File: src/rtl/lsu_out_demux.sv
// Store-side output register bank: decodes a store address to one of eight
// 32-bit registers and merges byte/half/word data into the addressed lanes.
module lsu_out_demux #(
  parameter logic [15:0] BASE_HI = 16'h1000,
  parameter int          SEL_LSB = 12,
  parameter logic [31:0] RST_VAL = 32'h0000_0000
) (
  input  logic        i_clk,
  input  logic        i_reset,
  input  logic        i_st_en,
  input  logic [1:0]  i_st_size,
  input  logic [31:0] i_addr,
  input  logic [31:0] i_st_data,
  output logic [31:0] o_data_0,
  output logic [31:0] o_data_1,
  output logic [31:0] o_data_2,
  output logic [31:0] o_data_3,
  output logic [31:0] o_data_4,
  output logic [31:0] o_data_5,
  output logic [31:0] o_data_6,
  output logic [31:0] o_data_7,
  output logic [31:0] o_rd_data,
  output logic [7:0]  o_wr_pulse,
  output logic        o_misalign,
  output logic        o_err_sticky
);

  logic [31:0] regs [8];
  logic [2:0]  sel;
  logic        hit;
  logic        aligned;
  logic        commit;
  logic        reject;
  logic [3:0]  lane_en;
  logic [31:0] lane_data;
  logic        unused_ok;

  // Only the base field, select field and the low two bits are decoded;
  // everything else in the address aliases.
  assign unused_ok = ^i_addr;

  always_comb begin
    sel       = i_addr[SEL_LSB+2:SEL_LSB];
    hit       = i_st_en && (i_addr[31:16] == BASE_HI);
    aligned   = 1'b0;
    lane_en   = 4'b0000;
    lane_data = i_st_data;
    case (i_st_size)
      2'b00: begin
        aligned   = 1'b1;
        lane_en   = 4'b0001 << i_addr[1:0];
        lane_data = {4{i_st_data[7:0]}};
      end
      2'b01: begin
        aligned   = ~i_addr[0];
        lane_en   = i_addr[1] ? 4'b1100 : 4'b0011;
        lane_data = {2{i_st_data[15:0]}};
      end
      2'b10: begin
        aligned   = (i_addr[1:0] == 2'b00);
        lane_en   = 4'b1111;
      end
      default: begin
        aligned   = 1'b0;
      end
    endcase
    commit = hit && aligned;
    reject = hit && !aligned;
  end

  // Data is replicated across lanes so a per-byte enable picks the right copy.
  always_ff @(posedge i_clk or negedge i_reset) begin
    if (!i_reset) begin
      for (int n = 0; n < 8; n++) regs[n] <= RST_VAL;
      o_wr_pulse   <= 8'b0;
      o_misalign   <= 1'b0;
      o_err_sticky <= 1'b0;
    end else begin
      if (commit) begin
        for (int b = 0; b < 4; b++) begin
          if (lane_en[b]) regs[sel][8*b +: 8] <= lane_data[8*b +: 8];
        end
      end
      o_wr_pulse <= commit ? (8'b0000_0001 << sel) : 8'b0;
      o_misalign <= reject;
      if (reject) o_err_sticky <= 1'b1;
    end
  end

  assign o_rd_data = regs[sel];
  assign o_data_0  = regs[0];
  assign o_data_1  = regs[1];
  assign o_data_2  = regs[2];
  assign o_data_3  = regs[3];
  assign o_data_4  = regs[4];
  assign o_data_5  = regs[5];
  assign o_data_6  = regs[6];
  assign o_data_7  = regs[7];

endmodule
File: config.mk
export PLATFORM = asap7
export DESIGN_NAME = lsu_out_demux
export DESIGN_NICKNAME = d
export VERILOG_FILES = /design/src/rtl/lsu_out_demux.sv
export SDC_FILE = /design/constraint.sdc
export NUM_CORES = 1
export LEC_CHECK = 0
export BUFFER_PORTS_ARGS = -buffer_cell BUFx2_ASAP7_75t_R
export CORE_MARGIN = 2.5
export CORE_UTILIZATION = 30
export CORNER = TC
export CTS_CLUSTER_SIZE = 24
export DETAILED_ROUTE_END_ITERATION = 8
export PLACE_DENSITY = 0.58
export SYNTH_ARGS = -nofsm -noshare
export SYNTH_HDL_FRONTEND = slang
export SYNTH_SLANG_ARGS = --single-unit
File: constraint.sdc
# times in ps, capacitances in fF
create_clock -name i_clk -period 350 [get_ports i_clk]
set_input_delay 52.5 -clock i_clk [delete_from_list [all_inputs] [get_ports i_clk]]
set_output_delay 52.5 -clock i_clk [all_outputs]
set_load 2 [all_outputs]
==> results of run 1 <==
[repair_timing]
item | CTS | global route
resized for setup | 1 | 13
hold buffers | 2 | 0
setup endpoints to repair | 1 | 11
cloned | 0 | 1
endpoints found under the hold margin | 49 | 0
setup buffers | 0 | 1
pin swaps | 0 | 5
[state kept, by name, indices dropped and copies added, names as in the netlist]
signal,flops
o_data_6,32
o_err_sticky,1
o_data_1,32
o_data_5,32
o_misalign,1
o_data_2,32
o_data_3,32
o_wr_pulse,8
o_data_7,32
o_data_4,32
o_data_0,32
[cells by family (layout without fill, tap and decap cells)]
logic type | after synthesis | after routing | synth area share (%)
buffers and inverters | 399 | 735 | 9.96
other | 1 | 266 | 0.0200
flip-flops | 266 | 266 | 46.2
AND/OR/NAND/NOR | 229 | 229 | 10.1
AO/OA/AOI/OAI | 725 | 725 | 33.7
[power by group through the flow]
stage | Sequential (uW) | Combinational [uW] | Clock, uW
2_1_floorplan | 512 | 164 | 0
3_3_place_gp | 512 | 250 | 0
3_5_place_dp | 512 | 251 | 0
4_1_cts | 499 | 252 | 716
5_1_grt | 498 | 266 | 742
6_report | 499 | 254 | 713
[per-stage QoR]
step,setup TNS [ps],power (uW)
floorplan,0,676
global placement,0,762
detailed placement,0,763
CTS,0,1470
global route,-3.76,1510
finish,0,1470
[cell usage in the layout (no fill, tap or decap), types with 18 or more instances in the layout]
cell / n
BUFx3: 43
INVx1: 273
OAI22x1: 46
AND2x2: 55
BUFx6f: 30
OA21x2: 303
OA211x2: 26
BUFx2: 348
TIEHIx1: 266
DFFASRHQNx1: 266
OA222x2: 18
NAND2x1: 82
OR3x1: 25
AO21x1: 312
[layout make-up]
cell class,count,area (um^2),area share [%]
tie,266,11.6,4.31
clock inverter,7,1.14,0.421
sequential,266,101,37.3
clock buffer,22,5.92,2.19
tap,248,7.23,2.68
multi-input combinational,954,95.7,35.4
inverter,276,12.1,4.49
timing repair buffer,430,35.5,13.1
[path summary, 6_finish.rpt]
check | startpoint | end | slack, ps | depth (start not counted)
hold / removal | i_st_data[1] | o_data_0[1] | 15 | 2
min in group asynchronous | i_reset | o_data_2[6] | 19 | 3
setup reg to reg | o_data_2[1] | o_data_2[1] | 201 | 4
max in group asynchronous | i_reset | o_data_4[4] | 234 | 3
setup / recovery | o_data_7[19] | o_rd_data[19] | 7 | 6
hold reg to reg | o_data_0[31] | o_data_0[31] | 71 | 2
[metal layers]
metal  share of wire, %  GRT usage, %  up-vias  wire length [um]
M7                    0             0        -                 0
M6                    0             0        0                 0
M5                  5.4          3.21        2               468
M4                   14          4.13      278              1200
M3                   45          18.3     1709              3890
M2                   36          21.5    10700              3080
M1                    -             -     6357                 -
[worst max-delay path, cell delays in order (launching register included)]
cell	delay, ps
DFFASRHQNx1	64
AND2x4	26
AO21x1	23
OA222x2	33
NAND2x1	11
OA21x2	28
BUFx6f	18
==> impl_metrics.tcl, run 1 <==
set metrics [dict create \
    cts_tree "built" \
    gp_congestion 0.580 \
    yosys_most_used_dff "DFFASRHQNx1" \
    ys_ff_latch 266 \
    port_buffers 355 \
    cts-buffers-inserted 17 \
    dp_worst_setup_slack_ps 10.2 \
    switching_power_uw 519 \
    start_util_pct 30.4 \
    syn_area_um2 218 \
    timing_hold_violations_final 0 \
    synth_top_area_share_pct 46.2 \
    pwr-share-seq_pct 34.0 \
    finalSetupViolCount 0 \
    gr-total-overflow 0 \
    htree_levels 1 \
    async_flop_share_pct 100 \
    leakagePower_uw 0.238 \
    rsz0062_at_grt "true" \
    utilization_pct 37.6 \
    core_um2 719 \
    place_inst 2436 \
    yosysUniqueCellTypes 31 \
    route.detailed.drc 0 \
    yosys_warnings 1 \
    crit_path_max_fanout 2 \
    ant_nets 0 \
    antenna_cells 0 \
    hold_path.class "input port to register" \
    drive_gt1_share_pct 40.4 \
    grt_max_degree 56 \
    io_pins 367 \
    worstMarginPinSlew_ps 252 \
    cp-end-kind "output port" \
    combPwrFrac_pct 17.3 \
    crit_path_start_kind "register" \
    cts_root_buffer "BUFx8" \
    syn2layout_area_growth_pct 23.7 \
    finalCritPeriodShare_pct 97.9 \
    synthTopCellsByArea "DFFASRHQNx1 46%, OA21x2 14%, AO21x1 13%, INVx1 5.5%, BUFx2 3.4%" \
    vias 19100 \
    pwr_density_cell_nw_per_um2 5430 \
    die_height_um 32.0 \
    fin_nets 2280 \
    synthCells 1620 \
    fin_skew_ps 0 \
    setup_ws_ps 7.34 \
    holdWs_ps 14.6 \
    clk_path_buf_depth 3 \
    seq_area_frac_synth_pct 46.2 \
    vias_per_cell 7.73 \
    hpwl_mm 6.41 \
    fin_crit_ps 343 \
    nFillCells 3608 \
    cp.required_ps 298 \
    routed_wl_mm 8.63 \
    row_count 99 \
    clock_power_share_pct 48.6 \
    max_cap_violations 0 \
    finalInstanceArea_um2 270 \
    cts_sinks 266 \
    die-width_um 32.0 \
    post_synth_most_frequent_cells "312 x AO21x1, 303 x OA21x2, 275 x INVx1" \
    clkTransAtPathRegs_ps 17 \
    synthMostInstantiatedCell "AO21x1" \
    fp.dieArea_um2 1020 \
    max_freq_ghz 2.92 \
    worstSetupPathType "register to output port" \
    synth_top_cell_by_area "DFFASRHQNx1" \
    postSynthAreaPerCell_um2 0.135 \
    clk_latency_ps 87 \
    switching_share_pct 35.4 \
    fin_cells 2469 \
    outcome "complete, no violations" \
    internal_power_uw 947 \
    grt_pass1_vias 16300 \
    max-slew-margin-rel_pct 21.2 \
    routedWlPerCell_um 3.50 \
    cp.arrival_ps 290 \
    drtIter0Drc 552 \
    grt.total_usage_pct 9.61 \
    maxSlewViolCount 0 \
    dr.pass1.iters 4 \
    grt_pass1_wl_mm 11.9 \
    place_area_um2 262 \
    vdd.ir_drop.worst_uv 3260 \
]
Note: power is estimated with default switching activity, not from simulation.
==> run 2: changes to the inputs <==
==> constraint.sdc (replaced) <==
# times in ps, capacitances in fF
create_clock -name i_clk -period 350 [get_ports i_clk]
set_input_delay 52.5 -clock i_clk [delete_from_list [all_inputs] [get_ports i_clk]]
set_output_delay 52.5 -clock i_clk [all_outputs]
set_load 5 [all_outputs]
==> run 2 against run 1 <==
Maximum frequency is 1.3% lower. Combinational power grew 5%. Utilization rose by 0.13 points. Critical path depth increased by 1. Clock power about the same. Wire length up 0.42%. First-iteration DRC count fell by 21%. Critical path type is now input port to output port. Clock skew is the same. Largest power group unchanged. Hold slack got worse by 0.88 ps.
==> impl_metrics.tcl, run 2 (synthesized netlist as in run 1, its figures left out) <==
set metrics [dict create \
    ant_nets 0 \
    cpPeakStageDelay_ps 58 \
    vdd.ir_drop.worst_uv 3490 \
    vias 19100 \
    hpwl_mm 6.48 \
    finalCritPeriodShare_pct 99.2 \
    row_count 99 \
    clkTransAtPathRegs_ps 17 \
    dp_worst_setup_slack_ps -8.45 \
    crit_path_start_kind "input port" \
    cp_common_cell "BUFx2" \
    cp.required_ps 298 \
    max_cap_violations 0 \
    rsz0062_at_grt "true" \
    worstPathCellList "BUFx2 -> OR2x4 -> BUFx3 -> OAI22x1 -> OR3x1 -> OA21x2 -> BUFx2" \
    fin_crit_ps 347 \
    drive_gt1_share_pct 40.8 \
    busiest_layer "M2" \
    switching_power_uw 520 \
    start_util_pct 30.4 \
    finalSetupViolCount 0 \
    route.detailed.drc 0 \
    fin_skew_ps 0 \
    fin_nets 2290 \
    io_pins 367 \
    cts_tree "built" \
    die-width_um 32.0 \
    cts_root_buffer "BUFx8" \
    grt_pass1_vias 16700 \
    clock_power_share_pct 48.1 \
    dr.pass1.iters 4 \
    utilization_pct 37.7 \
    vias_per_cell 7.71 \
    finalInstanceArea_um2 271 \
    seq_area_um2 101 \
    switching_share_pct 35.2 \
    clk_latency_ps 89 \
    grt.total_usage_pct 9.69 \
    clk_path_buf_depth 3 \
    combPwrFrac_pct 18.0 \
    worstSetupPathType "input port to output port" \
    cp_slowest_cell "OR2x4" \
    pwr_density_cell_nw_per_um2 5440 \
    timing_hold_violations_final 0 \
    drtIter0Drc 435 \
    crit_path_max_fanout 10 \
    finalPower_uw 1470 \
    final_cell_mix "352 x BUFx2, 312 x AO21x1, 303 x OA21x2" \
    multiInputGateArea_um2 95.7 \
    setup_ws_ps 2.82 \
    tns_ps 0 \
    cts-buffers-inserted 17 \
    cp.arrival_ps 295 \
    grt_pass1_wl_mm 11.9 \
    fp.dieArea_um2 1020 \
    max_freq_ghz 2.88 \
    leakagePower_uw 0.240 \
    gr-total-overflow 0 \
    worstMarginPinSlew_ps 236 \
    place_area_um2 262 \
    maxSlewViolCount 0 \
    syn2layout_area_growth_pct 24.2 \
    antenna_cells 0 \
    pwr-share-seq_pct 33.8 \
    grtUsagem4_pct 4.43 \
    max-slew-margin-rel_pct 26.4 \
    gp_congestion 0.587 \
    grt_use_m3_pct 19.1 \
    final_common_cell "BUFx2" \
    cts_sinks 266 \
    port_buffers 355 \
    routed_wl_mm 8.67 \
    grt_use_m2_pct 21.2 \
    internal_power_uw 955 \
    die_height_um 32.0 \
    htree_levels 1 \
    hold_path.class "input port to register" \
    core_um2 719 \
    outcome "complete, no violations" \
    grt_max_degree 65 \
    cp-end-kind "output port" \
    routedWlPerCell_um 3.50 \
    nFillCells 3627 \
]
[run 2: what timing repair did]
action / in CTS / in global routing
hold buffers: 2 / 0
setup endpoints to repair: 12 / 23
pin swaps: 1 / 6
setup buffers: 0 / 8
gates cloned: 1 / 0
hold endpoints to repair: 46 / 0
resized for setup: 11 / 18
[run 2: power by group through the flow]
stage / Combinational, uW / Clock [uW] / Sequential (uW)
2_1_floorplan: 173 / 0 / 512
3_3_place_gp: 258 / 0 / 512
3_5_place_dp: 259 / 0 / 512
4_1_cts: 262 / 713 / 499
5_1_grt: 278 / 740 / 498
6_report: 266 / 710 / 499
[run 2: area by class of cell]
type	instances	area share, %
clock buffer	26	2.30
tie	266	4.29
sequential	266	37.2
inverter	276	4.48
timing repair buffer	440	13.5
multi-input combinational	954	35.3
clock inverter	3	0.188
tap	248	2.67
[run 2: per-layer routing]
metal | up-vias | routed length (um)
M7 | - | 0
M6 | 0 | 5
M5 | 2 | 394
M4 | 260 | 1180
M3 | 1607 | 3990
M2 | 10900 | 3100
M1 | 6377 | -
[run 2: per-stage QoR]
stage	hold WS, ps	std cells
6_report	13.7	2479
5_1_grt	10.3	2479
4_1_cts	11.0	2471
3_5_place_dp	65.4	2439
3_3_place_gp	65.9	2439
2_1_floorplan	31.3	1885
[run 2: critical path, delay by kind of cell]
family	cells	cell delay [ps]
buffers and inverters	3	103
AND/OR/NAND/NOR	2	93
AO/OA/AOI/OAI	2	37
[run 2: worst paths after layout]
kind | start | endpoint | slack (ps) | cells after the start
worst max-delay path | i_addr[12] | o_rd_data[27] | 3 | 7
worst min-delay path | i_st_data[0] | o_data_1[0] | 14 | 2
worst max register to register | o_data_6[28] | o_data_6[28] | 197 | 4
worst min register to register | o_data_0[29] | o_data_0[29] | 71 | 2
max in group asynchronous | i_reset | o_data_6[1] | 239 | 3
min in group asynchronous | i_reset | o_data_5[30] | 18 | 3
==> run 3: changes to the inputs <==
--- a/config.mk
+++ b/config.mk
@@ -5,7 +5,7 @@
 export SDC_FILE = /design/constraint.sdc
 export NUM_CORES = 1
 export LEC_CHECK = 0
-export BUFFER_PORTS_ARGS = -buffer_cell BUFx2_ASAP7_75t_R
+export BUFFER_PORTS_ARGS = -buffer_cell BUFx3_ASAP7_75t_R
 export CORE_MARGIN = 2.5
 export CORE_UTILIZATION = 30
 export CORNER = TC
==> run 3 against run 2 <==
First-iteration DRC count rose by 23%. Count of clock-buffer cells in the layout decreased by 3. Sequential share of layout area down 0.69 points. Combinational power increased by 2%. Worst setup slack better by 0.13 ps. Critical path type is now register to output port. Via count increased by 0.27%. Flip-flop and latch count unchanged. Cell area rose by 1.9%. Cell count rose by 0.20%.
==> impl_metrics.tcl, run 3 (synthesized netlist as in run 1, its figures left out) <==
set metrics [dict create \
    antenna_cells 0 \
    vias 19200 \
    worstReg2RegStart "o_data_7[19]" \
    final_cell_mix "395 x BUFx3, 312 x AO21x1, 303 x OA21x2" \
    clock_power_share_pct 46.6 \
    holdWs_ps 5.45 \
    switching_power_uw 525 \
    gr-total-overflow 0 \
    max_cap_violations 0 \
    fin_nets 2294 \
    vias_per_cell 7.72 \
    syn2layout_area_growth_pct 26.5 \
    pwr-share-seq_pct 34.5 \
    hold_end "o_data_0[6]" \
    routedWlPerCell_um 3.49 \
    grt.total_usage_pct 9.62 \
    max_freq_ghz 2.88 \
    core_um2 719 \
    worstSetupPathType "register to output port" \
    ant_nets 0 \
    worstMarginPinSlew_ps 237 \
    finalCritPeriodShare_pct 99.2 \
    clk_latency_ps 89 \
    grt_max_degree 65 \
    setup_ws_ps 2.95 \
    start_util_pct 30.4 \
    crit_path_start_kind "register" \
    crit_path_max_fanout 2 \
    finalSetupViolCount 0 \
    hold_path.class "input port to register" \
    io_pins 367 \
    outcome "complete, no violations" \
    vdd.ir_drop.worst_uv 3100 \
    route.detailed.drc 0 \
    cp.arrival_ps 295 \
    final_common_cell "BUFx3" \
    combPwrFrac_pct 18.8 \
    timing_hold_violations_final 0 \
    max-slew-margin-rel_pct 26.0 \
    clkTransAtPathRegs_ps 19 \
    pwr_density_cell_nw_per_um2 5230 \
    rsz0062_at_grt "true" \
    cts_tree "built" \
    switching_share_pct 36.3 \
    die_height_um 32.0 \
    dr.pass1.iters 5 \
    drtIter0Drc 533 \
    grt_pass1_vias 16400 \
    fin_crit_ps 347 \
    cts_root_buffer "BUFx8" \
    maxSlewViolCount 0 \
    cts_sinks 266 \
    htree_levels 1 \
    whs_path_depth 2 \
    fp.dieArea_um2 1020 \
    grt_pass1_wl_mm 11.8 \
    gp_congestion 0.581 \
    dp_worst_setup_slack_ps 6.85 \
    clk_path_buf_depth 3 \
    internal_power_uw 920 \
    holdCritStartpoint "i_st_data[6]" \
    port_buffers 355 \
    cts-buffers-inserted 17 \
    nFillCells 3607 \
    leakagePower_uw 0.261 \
    drive_gt1_share_pct 40.9 \
    fin_skew_ps 0 \
    cp.required_ps 298 \
    row_count 99 \
    routed_wl_mm 8.67 \
    worstReg2RegEnd "o_data_7[19]" \
    r2r_setup_slack_ps 184 \
    cp-end-kind "output port" \
    r2r_cells 5 \
    hpwl_mm 6.46 \
    die-width_um 32.0 \
]
-- run 3: power groups by stage --
| stage | logic (uW) | registers (uW) | clock network [uW] |
|---|---|---|---|
| floorplan | 173 | 512 | 0 |
| global placement | 264 | 512 | 0 |
| finish | 272 | 499 | 674 |
| detailed placement | 265 | 512 | 0 |
| global route | 285 | 498 | 703 |
| CTS | 268 | 499 | 677 |
-- run 3: layer usage --
layer | track usage, % | up-vias | wire length, um
M6 | 0 | 0 | 0
M2 | 21.3 | 10900 | 3080
M1 | - | 6386 | -
M7 | 0 | - | 0
M5 | 2.95 | 0 | 433
M3 | 18.9 | 1585 | 4010
M4 | 4.00 | 269 | 1140
-- run 3: what timing repair did --
| item | 4_1_cts | 5_1_grt |
|---|---|---|
| hold buffers | 8 | 0 |
| setup endpoints to repair | 4 | 17 |
| gates cloned | 0 | 1 |
| setup buffers | 4 | 7 |
| hold endpoints to repair | 79 | 0 |
| pin swaps | 0 | 8 |
| resized for setup | 4 | 14 |
-- run 3: worst max-delay path, stage by stage, from the launching register on --
cell and delay, ps:
DFFASRHQNx1 62, AND2x2 26, AO21x1 21, OA222x2 32, NAND2x1 11, OA21x2 28, BUFx6f 20
-- run 3: worst max-delay path by stage --
| stage | to | slack [ps] | depth (start not counted) | from |
|---|---|---|---|---|
| 6_report | o_rd_data[19] | 3 | 6 | o_data_7[19] |
| 5_1_grt | o_rd_data[0] | -5 | 6 | o_data_6[0] |
| 3_5_place_dp | o_rd_data[15] | 7 | 8 | i_addr[13] |
| 2_1_floorplan | o_rd_data[10] | 31 | 7 | i_addr[13] |
| 4_1_cts | o_rd_data[0] | -0.8 | 6 | o_data_6[0] |
| 3_3_place_gp | o_rd_data[12] | 9 | 8 | i_addr[13] |
-- run 3: metrics by stage --
stage	util, %	total power (uW)	setup TNS [ps]	std cells	cell area [um^2]
after global placement	37.2	776	0	2434	267
after global routing	38.4	1490	-16.7	2484	276
after CTS	38.2	1440	-0.774	2476	275
after detailed placement	37.2	777	0	2434	267
after floorplan	-	686	0	1885	230
final	38.4	1440	0	2484	276
-- run 3: cell type report --
class | instances | area [um^2] | share of cell area [%]
sequential | 266 | 101 | 36.5
multi-input combinational | 954 | 95.8 | 34.7
timing repair buffer | 444 | 42.1 | 15.3
inverter | 276 | 12.1 | 4.39
tie | 266 | 11.6 | 4.22
tap | 248 | 7.23 | 2.62
clock buffer | 23 | 5.45 | 1.98
clock inverter | 7 | 0.860 | 0.312
